$ cat config.mk
export PLATFORM = asap7
export DESIGN_NAME = wb_dbus_region_decoder
export DESIGN_NICKNAME = d
export VERILOG_FILES = /design/src/rtl/wb_dbus_region_decoder_pkg.sv /design/src/rtl/wb_dbus_region_decoder_timer.sv /design/src/rtl/wb_dbus_region_decoder.sv
export SDC_FILE = /design/constraint.sdc
export NUM_CORES = 1
export LEC_CHECK = 0
export BUFFER_PORTS_ARGS = -buffer_cell BUFx4_ASAP7_75t_R
export CAP_MARGIN = 0
export CORE_ASPECT_RATIO = 1.75
export CORE_MARGIN = 1.2
export CORE_UTILIZATION = 45
export CORNER = WC
export CTS_CLUSTER_SIZE = 30
export DETAILED_ROUTE_END_ITERATION = 7
export PLACE_DENSITY = 0.79
export SLEW_MARGIN = 20
export SYNTH_ARGS = -nofsm -noshare
export SYNTH_HDL_FRONTEND = slang
export SYNTH_HIERARCHICAL = 1
export SYNTH_MINIMUM_KEEP_SIZE = 0
export SYNTH_SLANG_ARGS = --single-unit
$ cat constraint.sdc
# times in ps, capacitances in fF
create_clock -name wb_clk -period 690 [get_ports wb_clk]
set_input_delay 69 -clock wb_clk [delete_from_list [all_inputs] [get_ports wb_clk]]
set_output_delay 69 -clock wb_clk [all_outputs]
set_load 2 [all_outputs]
$ cat src/rtl/wb_dbus_region_decoder_pkg.sv
`default_nettype none
// =============================================================================
// wb_dec_pkg : FSM state type and shared constants for wb_dbus_region_decoder
// Rev 1.0
// =============================================================================
package wb_dec_pkg;

   typedef enum logic [1:0] {
      IDLE = 2'd0,
      BUSY = 2'd1,
      ACK  = 2'd2
   } state_t;

   localparam logic [31:0] RDT_ERR = 32'h0;
   localparam int          CNT_W   = 8;

endpackage
`default_nettype wire

$ cat src/rtl/wb_dbus_region_decoder_timer.sv
`default_nettype none
// =============================================================================
// wb_dec_timer : BUSY-phase cycle counter with clear, enable and terminal count
// Rev 1.0
// =============================================================================
module wb_dec_timer
   import wb_dec_pkg::*;
(
   input  logic             clk,
   input  logic             rst,
   input  logic             clr,
   input  logic             en,
   input  logic [CNT_W-1:0] load,
   output logic             tc
);

   localparam logic [CNT_W-1:0] ONE = {{(CNT_W-1){1'b0}}, 1'b1};

   logic [CNT_W-1:0] cnt_q;
   logic [CNT_W-1:0] cnt_d;

   always_comb begin
      cnt_d = cnt_q;
      if (clr) begin
         cnt_d = '0;
      end else if (en) begin
         cnt_d = cnt_q + ONE;
      end
   end

   // Terminal count fires during the load-th enabled cycle, so BUSY lasts exactly 'load' cycles.
   assign tc = en && !clr && ((cnt_q + ONE) == load);

   always_ff @(posedge clk or posedge rst) begin
      if (rst) begin
         cnt_q <= '0;
      end else begin
         cnt_q <= cnt_d;
      end
   end

endmodule
`default_nettype wire

$ cat src/rtl/wb_dbus_region_decoder.sv
`default_nettype none
// =============================================================================
// wb_dbus_region_decoder : SERV dbus to NREG-region Wishbone decoder with local/external acks
// Optional macro WB_DEC_TIMEOUT_EN adds an external-ack timeout.   Rev 1.0
// =============================================================================
module wb_dbus_region_decoder
   import wb_dec_pkg::*;
#(
   parameter int              NREG       = 4,
   parameter int              AW         = 32,
   parameter logic [NREG-1:0] LOCAL_MASK = {{(NREG-1){1'b0}}, 1'b1},
   parameter int              LOCAL_LAT  = 1,
   parameter int              TIMEOUT    = 255
)(
   input  logic               wb_clk,
   input  logic               wb_rst,
   input  logic [AW-1:0]      m_adr,
   input  logic               m_cyc,
   output logic [31:0]        m_rdt,
   output logic               m_ack,
   output logic               m_err,
   output logic [NREG-1:0]    s_cyc,
   input  logic [NREG*32-1:0] s_rdt,
   input  logic [NREG-1:0]    s_ack
);

   localparam int                RSEL_W = $clog2(NREG);
   localparam logic [RSEL_W:0]   NREG_L = (RSEL_W+1)'(NREG);
   localparam logic [CNT_W-1:0]  LAT_L  = CNT_W'(LOCAL_LAT);
   localparam logic [CNT_W-1:0]  TMO_L  = CNT_W'(TIMEOUT);
   localparam logic [NREG-1:0]   SEL0   = {{(NREG-1){1'b0}}, 1'b1};

   state_t            state_q, state_d;
   logic [RSEL_W-1:0] idx_q, idx_d;
   logic [NREG-1:0]   s_cyc_q, s_cyc_d;
   logic              m_ack_q, m_ack_d;
   logic              m_err_q, m_err_d;
   logic [31:0]       m_rdt_q, m_rdt_d;

   logic [31:0]       region_rdt [NREG];
   logic [RSEL_W-1:0] adr_idx;
   logic              adr_bad;
   logic              sel_local;
   logic              sel_ack;
   logic [31:0]       sel_rdt;
   logic              tmr_clr;
   logic              tmr_en;
   logic [CNT_W-1:0]  tmr_load;
   logic              tmr_tc;
   logic              unused_adr;

   for (genvar i = 0; i < NREG; i++) begin : g_region_rdt
      assign region_rdt[i] = s_rdt[32*i +: 32];
   end

   assign adr_idx    = m_adr[AW-1 -: RSEL_W];
   assign adr_bad    = ({1'b0, adr_idx} >= NREG_L);
   assign unused_adr = ^m_adr[AW-RSEL_W-1:0];

   assign sel_local  = LOCAL_MASK[idx_q];
   assign sel_ack    = s_ack[idx_q];
   assign sel_rdt    = region_rdt[idx_q];

   assign tmr_clr    = (state_q != BUSY);
   assign tmr_load   = sel_local ? LAT_L : TMO_L;
`ifdef WB_DEC_TIMEOUT_EN
   assign tmr_en     = (state_q == BUSY);
`else
   assign tmr_en     = (state_q == BUSY) && sel_local;
`endif

   wb_dec_timer u_timer (
      .clk  (wb_clk),
      .rst  (wb_rst),
      .clr  (tmr_clr),
      .en   (tmr_en),
      .load (tmr_load),
      .tc   (tmr_tc)
   );

   always_comb begin
      state_d = state_q;
      idx_d   = idx_q;
      s_cyc_d = '0;
      m_ack_d = 1'b0;
      m_err_d = 1'b0;
      m_rdt_d = m_rdt_q;
      unique case (state_q)
         IDLE: begin
            if (m_cyc) begin
               idx_d = adr_idx;
               if (adr_bad) begin
                  state_d = ACK;
                  m_ack_d = 1'b1;
                  m_err_d = 1'b1;
                  m_rdt_d = RDT_ERR;
               end else begin
                  state_d = BUSY;
                  s_cyc_d = SEL0 << adr_idx;
               end
            end
         end
         BUSY: begin
            // m_cyc is deliberately not looked at here: a started transfer always completes.
            s_cyc_d = s_cyc_q;
            if (sel_local ? tmr_tc : sel_ack) begin
               state_d = ACK;
               s_cyc_d = '0;
               m_ack_d = 1'b1;
               m_rdt_d = sel_rdt;
            end
`ifdef WB_DEC_TIMEOUT_EN
            else if (tmr_tc) begin
               state_d = ACK;
               s_cyc_d = '0;
               m_ack_d = 1'b1;
               m_err_d = 1'b1;
               m_rdt_d = RDT_ERR;
            end
`endif
         end
         ACK: begin
            state_d = IDLE;
         end
         default: begin
            state_d = IDLE;
         end
      endcase
   end

   always_ff @(posedge wb_clk or posedge wb_rst) begin
      if (wb_rst) begin
         state_q <= IDLE;
         idx_q   <= '0;
         s_cyc_q <= '0;
         m_ack_q <= 1'b0;
         m_err_q <= 1'b0;
         m_rdt_q <= '0;
      end else begin
         state_q <= state_d;
         idx_q   <= idx_d;
         s_cyc_q <= s_cyc_d;
         m_ack_q <= m_ack_d;
         m_err_q <= m_err_d;
         m_rdt_q <= m_rdt_d;
      end
   end

   assign m_rdt = m_rdt_q;
   assign m_ack = m_ack_q;
   assign m_err = m_err_q;
   assign s_cyc = s_cyc_q;

endmodule
`default_nettype wire

==> impl_metrics.toml, run 1 <==
[final_layout]
final_common_cell = "BUFx4"
filler_cell_count = 700
total_inserted_antenna_cells = 0
final_net_count = 840
drive_gt1_share_pct = 43.77
final_core_util_pct = 62.78
area_growth_pct = 35.65
final_cell_mix = "177 x BUFx4, 79 x INVx1, 68 x OAI21x1"

[timing]
timing_max_transition_violations_final = 0
clock_skew_ps = 5.640
final.period_utilization_pct = 96.42
timing.slew.headroom_pct = 32.70
unrepaired_setup_endpoints_after_global_routing = "no"
period_needed_ps = 665.3
max_clock_freq_mhz = 1503
final.setup.tns_ps = 0
hold_viol = 0
tightest_slew_ps = 215.4
report.final.setup_viol = 0

[floorplan]
fp.dieW_um = 11.08
dieArea_um2 = 195.0
pin_count = 205
placeable_core_region_um2 = 128.3
y_dimension_of_the_die_um = 17.60
floorplan.initialDensity_pct = 46.28
row_count = 55

[synthesis]
synth-seq-cells = 49
synth_adder_area_share_pct = 0
gate_count_after_technology_mapping = 477
netlist-cell-type-count = 40
syn-cell-area_um2 = 59.38
syn-mean-instance-area_um2 = 0.1245
synth_top_flop_cell = "DFFASRHQNx1"
synth_compound_gate_area_share_pct = 35.97
synth-simple-area-share_pct = 16.08
dominant_combinational_cell_family_by_area_after_synthesis = "compound AO/OA/AOI/OAI gates"
seq_area_frac_synth_pct = 31.28
synth-warning-count = 33
yosys.area_share.xor_xnor_pct = 3.020
async_reset_ff_share_pct = 100.0

[cts]
cts_sinks = 49
post_cts_hold_buffer_count = 0
cts_repair_resize_count = 0
clkLatencyLatePin_ps = 84
clock-root-buffer = "BUFx4"
cts_buffer_depth = 2
cts-buffers-inserted = 5
number_of_levels_the_h_tree_was_split_into = 2
cts_post_setup_buffers_inserted = 0
cts_tree = "done"
worst_setup_hold_path_clk_slew_ps = 40

[worst_setup_path]
worstPathRequired_ps = 769
setup.worst_path.end_class = "flop"
setup.worst_path.start_class = "flop"
worstPathArrival_ps = 745
critical_path_class = "flop to flop"
crit_fanout = 32

[global_routing]
first_global_vias = 5195
global_route.usage.total_pct = 9.819
grt_pass1_wl_um = 2470
maximum_number_of_pins_on_one_net_before_global_route_repair = 100
grt.overflow.total = 0

[detailed_routing]
wire_length_reported_by_the_detailed_router_um = 1586
num_vias = 5077
postRouteAntennaNets = 0
detail_route.drc_violations = 0
viasPerCell = 6.476
first_drt_pass_iteration_count = 4
drt_iter0_markers = 208
wl_per_cell_um = 2.023

[placed_design]
io_buffer_count = 172
place_hpwl_um = 1245
gp_congestion = 0.5766

[power_and_ir_drop]
totalPowerFinal_uw = 513.7
leakagePower_nw = 835.8
powerDensity_nw_per_um2 = 6377
vdd_ir_drop_max_v = 0.002602

[flow_run]
max_cap_violations = 0

[min_path]
hold_path.class = "input port to async pin"

[status]
run_status = "complete, no violations"
## power breakdown
group | switching, mW | internal (mW)
combinational | 0.185 | 0.177
sequential | 0.0157 | 0.0993
clock | 0.0200 | 0.0157
total | 0.221 | 0.292
## synth_stat cells (4+ instances only)
cell type    instances  share of area (%)
INVx1               80                5.9
OAI21x1             68                 13
DFFASRHQNx1         49                 31
NAND2x1             38                5.6
BUFx2               36                4.4
OR2x2               34                5.0
OA211x2             33                6.5
AO21x1              32                4.7
AO221x1             32                7.9
AND2x2               7                1.0
AND3x1               7                1.0
XNOR2x2              6                1.6
AO32x1               5               0.98
OA21x2               4               0.69
## cell type report
type                       instances  area, um2  share of cell area [%]
tap                              110      3.208                   3.982
multi-input combinational        295      32.76                   40.67
sequential                        49      18.57                   23.06
timing repair buffer             184      19.06                   23.66
clock buffer                       7     0.7582                  0.9412
clock inverter                     1    0.07290                 0.09050
inverter                          84      3.762                   4.670
tie                               54      2.362                   2.932
## state kept, by name (all words and copies together), names as in the netlist
register and cells:
idx_q 2, state_q 2, m_rdt 32, m_ack 1, u_timer/cnt_q 8, s_cyc 4
## critical path, stage by stage, from the launching register on
cell and delay (ps):
DFFASRHQNx1 144, OR4x2 107, OR5x1 74, OA31x2 45
AOI221x1 23, AND2x2 36, AO21x2 28, BUFx2 87
AO221x1 86, OAI21x1 21
## through the flow
| step | cells | hold slack, ps | setup WS (ps) | cell area [um2] |
|---|---|---|---|---|
| floorplan | 528 | 67.02 | 18.02 | 61.67 |
| global placement | 774 | 99.95 | 47.25 | 79.08 |
| detailed placement | 774 | 101.5 | 33.37 | 79.08 |
| CTS | 782 | 14.41 | 29.01 | 79.91 |
| global route | 784 | 16.02 | 5.447 | 80.55 |
| finish | 784 | 15.52 | 24.68 | 80.55 |
## routing by layer
| metal | routed length (um) | GRT usage, % | vias to the layer above |
|---|---|---|---|
| M1 | - | - | 1955 |
| M2 | 447 | 17.50 | 2667 |
| M3 | 834 | 22.01 | 339 |
| M4 | 151 | 2.754 | 116 |
| M5 | 152 | 5.392 | 0 |
| M6 | 0 | 0 | 0 |
| M7 | 0 | 0 | - |
## cell families (layout without fill, tap and decap cells)
kind of cell              count (synthesis)  count (layout)
buffers and inverters                   130             276
and+or+nand+nor                         103             103
other                                     3              54
DFF                                      49              49
xor gates and xnor gates                 11              11
AOI/OAI and AO/OA                       181             181
## path summary, 6_finish.rpt
path | startpoint | end | slack, ps | cells past startpoint
setup / recovery | u_timer/cnt_q[1]$_DFFE_PP0P_ | m_rdt[20]$_DFFE_PP0P_ | 25 | 9
hold reg to reg | s_cyc[1]$_DFFE_PP0P_ | s_cyc[1]$_DFFE_PP0P_ | 101 | 2
max in group asynchronous | wb_rst | m_rdt[29]$_DFFE_PP0P_ | 512 | 3
setup reg to reg | u_timer/cnt_q[1]$_DFFE_PP0P_ | m_rdt[20]$_DFFE_PP0P_ | 25 | 9
min in group wb_clk | m_adr[31] | s_cyc[3]$_DFFE_PP0P_ | 29 | 2
hold / removal | wb_rst | u_timer/cnt_q[6]$_DFFE_PP0P_ | 16 | 2
(Power assumes the default switching activity.)
==> run 2, diff against run 1 <==
CORE_UTILIZATION = 50   (was 45)
PLACE_DENSITY = 0.83   (was 0.79)
clock period = 710 ps   (was 690 ps; I/O delays follow)
==> run 2 against run 1 <==
Register-to-register slack better by 6 ps. Power is 2.4% lower. Count of clock-buffer cells in the layout is 1 higher. Largest cell class unchanged. Largest power group unchanged.
==> impl_metrics.toml, run 2 (same netlist as run 1, synthesis figures left out) <==
[final_layout]
final_cell_area_um2 = 80.42
final_net_count = 843
filler_cell_count = 657
final_core_util_pct = 70.25
area_growth_pct = 35.43
drive_gt1_share_pct = 43.87
number_of_flip_flops_in_the_largest_register = 32
final_cell_mix = "177 x BUFx4, 79 x INVx1, 68 x OAI21x1"
total_inserted_antenna_cells = 0
final_common_cell = "BUFx4"

[cts]
cts_tree = "done"
worst_setup_hold_path_clk_slew_ps = 40
cts_repair_resize_count = 0
post_cts_hold_buffer_count = 0
clkLatencyLatePin_ps = 83
cts_post_setup_buffers_inserted = 0
cts_sinks = 49
cts_buffer_depth = 2
clock-root-buffer = "BUFx4"
number_of_levels_the_h_tree_was_split_into = 2
cts-buffers-inserted = 5

[detailed_routing]
postRouteAntennaNets = 0
drt_iter0_markers = 141
num_vias = 5153
detail_route.drc_violations = 0
viasPerCell = 6.598
wl_per_cell_um = 2.015
first_drt_pass_iteration_count = 5
wire_length_reported_by_the_detailed_router_um = 1574

[power_and_ir_drop]
sw_frac_of_total_pct = 42.51
power.net_switching_uw = 213.2
pwr-share-seq_pct = 22.2
internal_power_uw = 287.5
leakagePower_nw = 833.8
pwr-share-comb_pct = 70.0
powerDensity_nw_per_um2 = 6237
power.clock.fraction_pct = 7.9
vdd_ir_drop_max_v = 0.002904

[worst_setup_path]
crit_path_start = "idx_q[0]$_DFFE_PP0P_"
timing.reg2reg.worst_path_depth = 10
setup.worst_path.end_class = "flop"
rr_endpoint = "m_rdt[16]$_DFFE_PP0P_"
crit_fanout = 32
worstPathRequired_ps = 786
crit_path_end = "m_rdt[16]$_DFFE_PP0P_"
reg_to_reg_critical_path_startpoint = "idx_q[0]$_DFFE_PP0P_"
ff2ff_setup_slack_ps = 30
worstPathArrival_ps = 755
critical_path_class = "flop to flop"
setup.worst_path.start_class = "flop"

[floorplan]
y_dimension_of_the_die_um = 16.82
floorplan.initialDensity_pct = 51.87
placeable_core_region_um2 = 114.5
pin_count = 205
fp.dieW_um = 10.64
row_count = 52
dieArea_um2 = 178.9

[global_routing]
grt_pass1_wl_um = 2463
global_route.usage.total_pct = 10.68
first_global_vias = 5060
maximum_number_of_pins_on_one_net_before_global_route_repair = 100
grt.overflow.total = 0

[timing]
max_clock_freq_mhz = 1471
timing.slew.headroom_pct = 33.32
hold_viol = 0
unrepaired_setup_endpoints_after_global_routing = "no"
tightest_slew_ps = 213.4
period_needed_ps = 679.8
final.setup.tns_ps = 0
final.period_utilization_pct = 95.75
timing_max_transition_violations_final = 0
layout_setup_ws_ps = 30.19
clock_skew_ps = 5.717
hold_ws_ps = 10.55
report.final.setup_viol = 0

[placed_design]
gp_congestion = 0.5662
detailed_place.area_um2 = 79.08
io_buffer_count = 172
post-place-ws_ps = 41.73
place_hpwl_um = 1245

[flow_run]
max_cap_violations = 0

[min_path]
hold_path.class = "input port to async pin"

[status]
run_status = "complete, no violations"
run 2: through the flow:
stage,std cells,power [mW]
global route,781,0.5227
CTS,779,0.4999
finish,781,0.5016
floorplan,528,0.3927
detailed placement,771,0.4600
global placement,771,0.4543
run 2: layout make-up:
cell class                      count  area (um2)  area share [%]
Multi-Input combinational cell    295       32.70           40.66
Sequential cell                    49       18.57           23.10
Tie cell                           54       2.362           2.937
Tap cell                          104       3.033           3.771
Timing Repair Buffer              187       19.00           23.62
Inverter                           84       3.762           4.677
Clock buffer                        8      0.9914           1.233
run 2: worst max-delay path: stages (launching register included):
cell	delay, ps
DFFASRHQNx1	116
NAND2x1	77
XNOR2x2	61
XNOR2x2	52
OR5x1	76
AOI221x1	23
AND2x2	36
AO21x2	30
BUFx2	91
AO221x1	86
OAI21x1	20
run 2: worst min path at each step:
stage,from,slack [ps],cells after the start,end
after floorplan,wb_rst,69,1,u_timer/cnt_q[0]$_DFFE_PP0P_
after detailed placement,s_cyc[0]$_DFFE_PP0P_,100,2,s_cyc[0]$_DFFE_PP0P_
after CTS,wb_rst,8,2,m_rdt[15]$_DFFE_PP0P_
after global routing,wb_rst,8,2,m_rdt[16]$_DFFE_PP0P_
final,wb_rst,11,2,m_rdt[16]$_DFFE_PP0P_
after global placement,s_cyc[0]$_DFFE_PP0P_,100,2,s_cyc[0]$_DFFE_PP0P_
run 2: layer usage:
| metal | vias to the layer above | wire (um) | track usage, % |
|---|---|---|---|
| M6 | 0 | 0 | 0 |
| M1 | 1962 | - | - |
| M5 | 0 | 139 | 5.584 |
| M4 | 115 | 181 | 2.903 |
| M2 | 2636 | 422 | 20.20 |
| M7 | - | 0 | 0 |
| M3 | 440 | 830 | 23.11 |
run 2: power by group through the flow:
stage               Combinational, mW  Sequential, mW  Clock [mW]
finish                          0.351           0.111      0.0394
CTS                             0.348           0.111      0.0402
floorplan                       0.283           0.109           0
global placement                0.342           0.112           0
detailed placement              0.347           0.113           0
global route                    0.368           0.113      0.0420
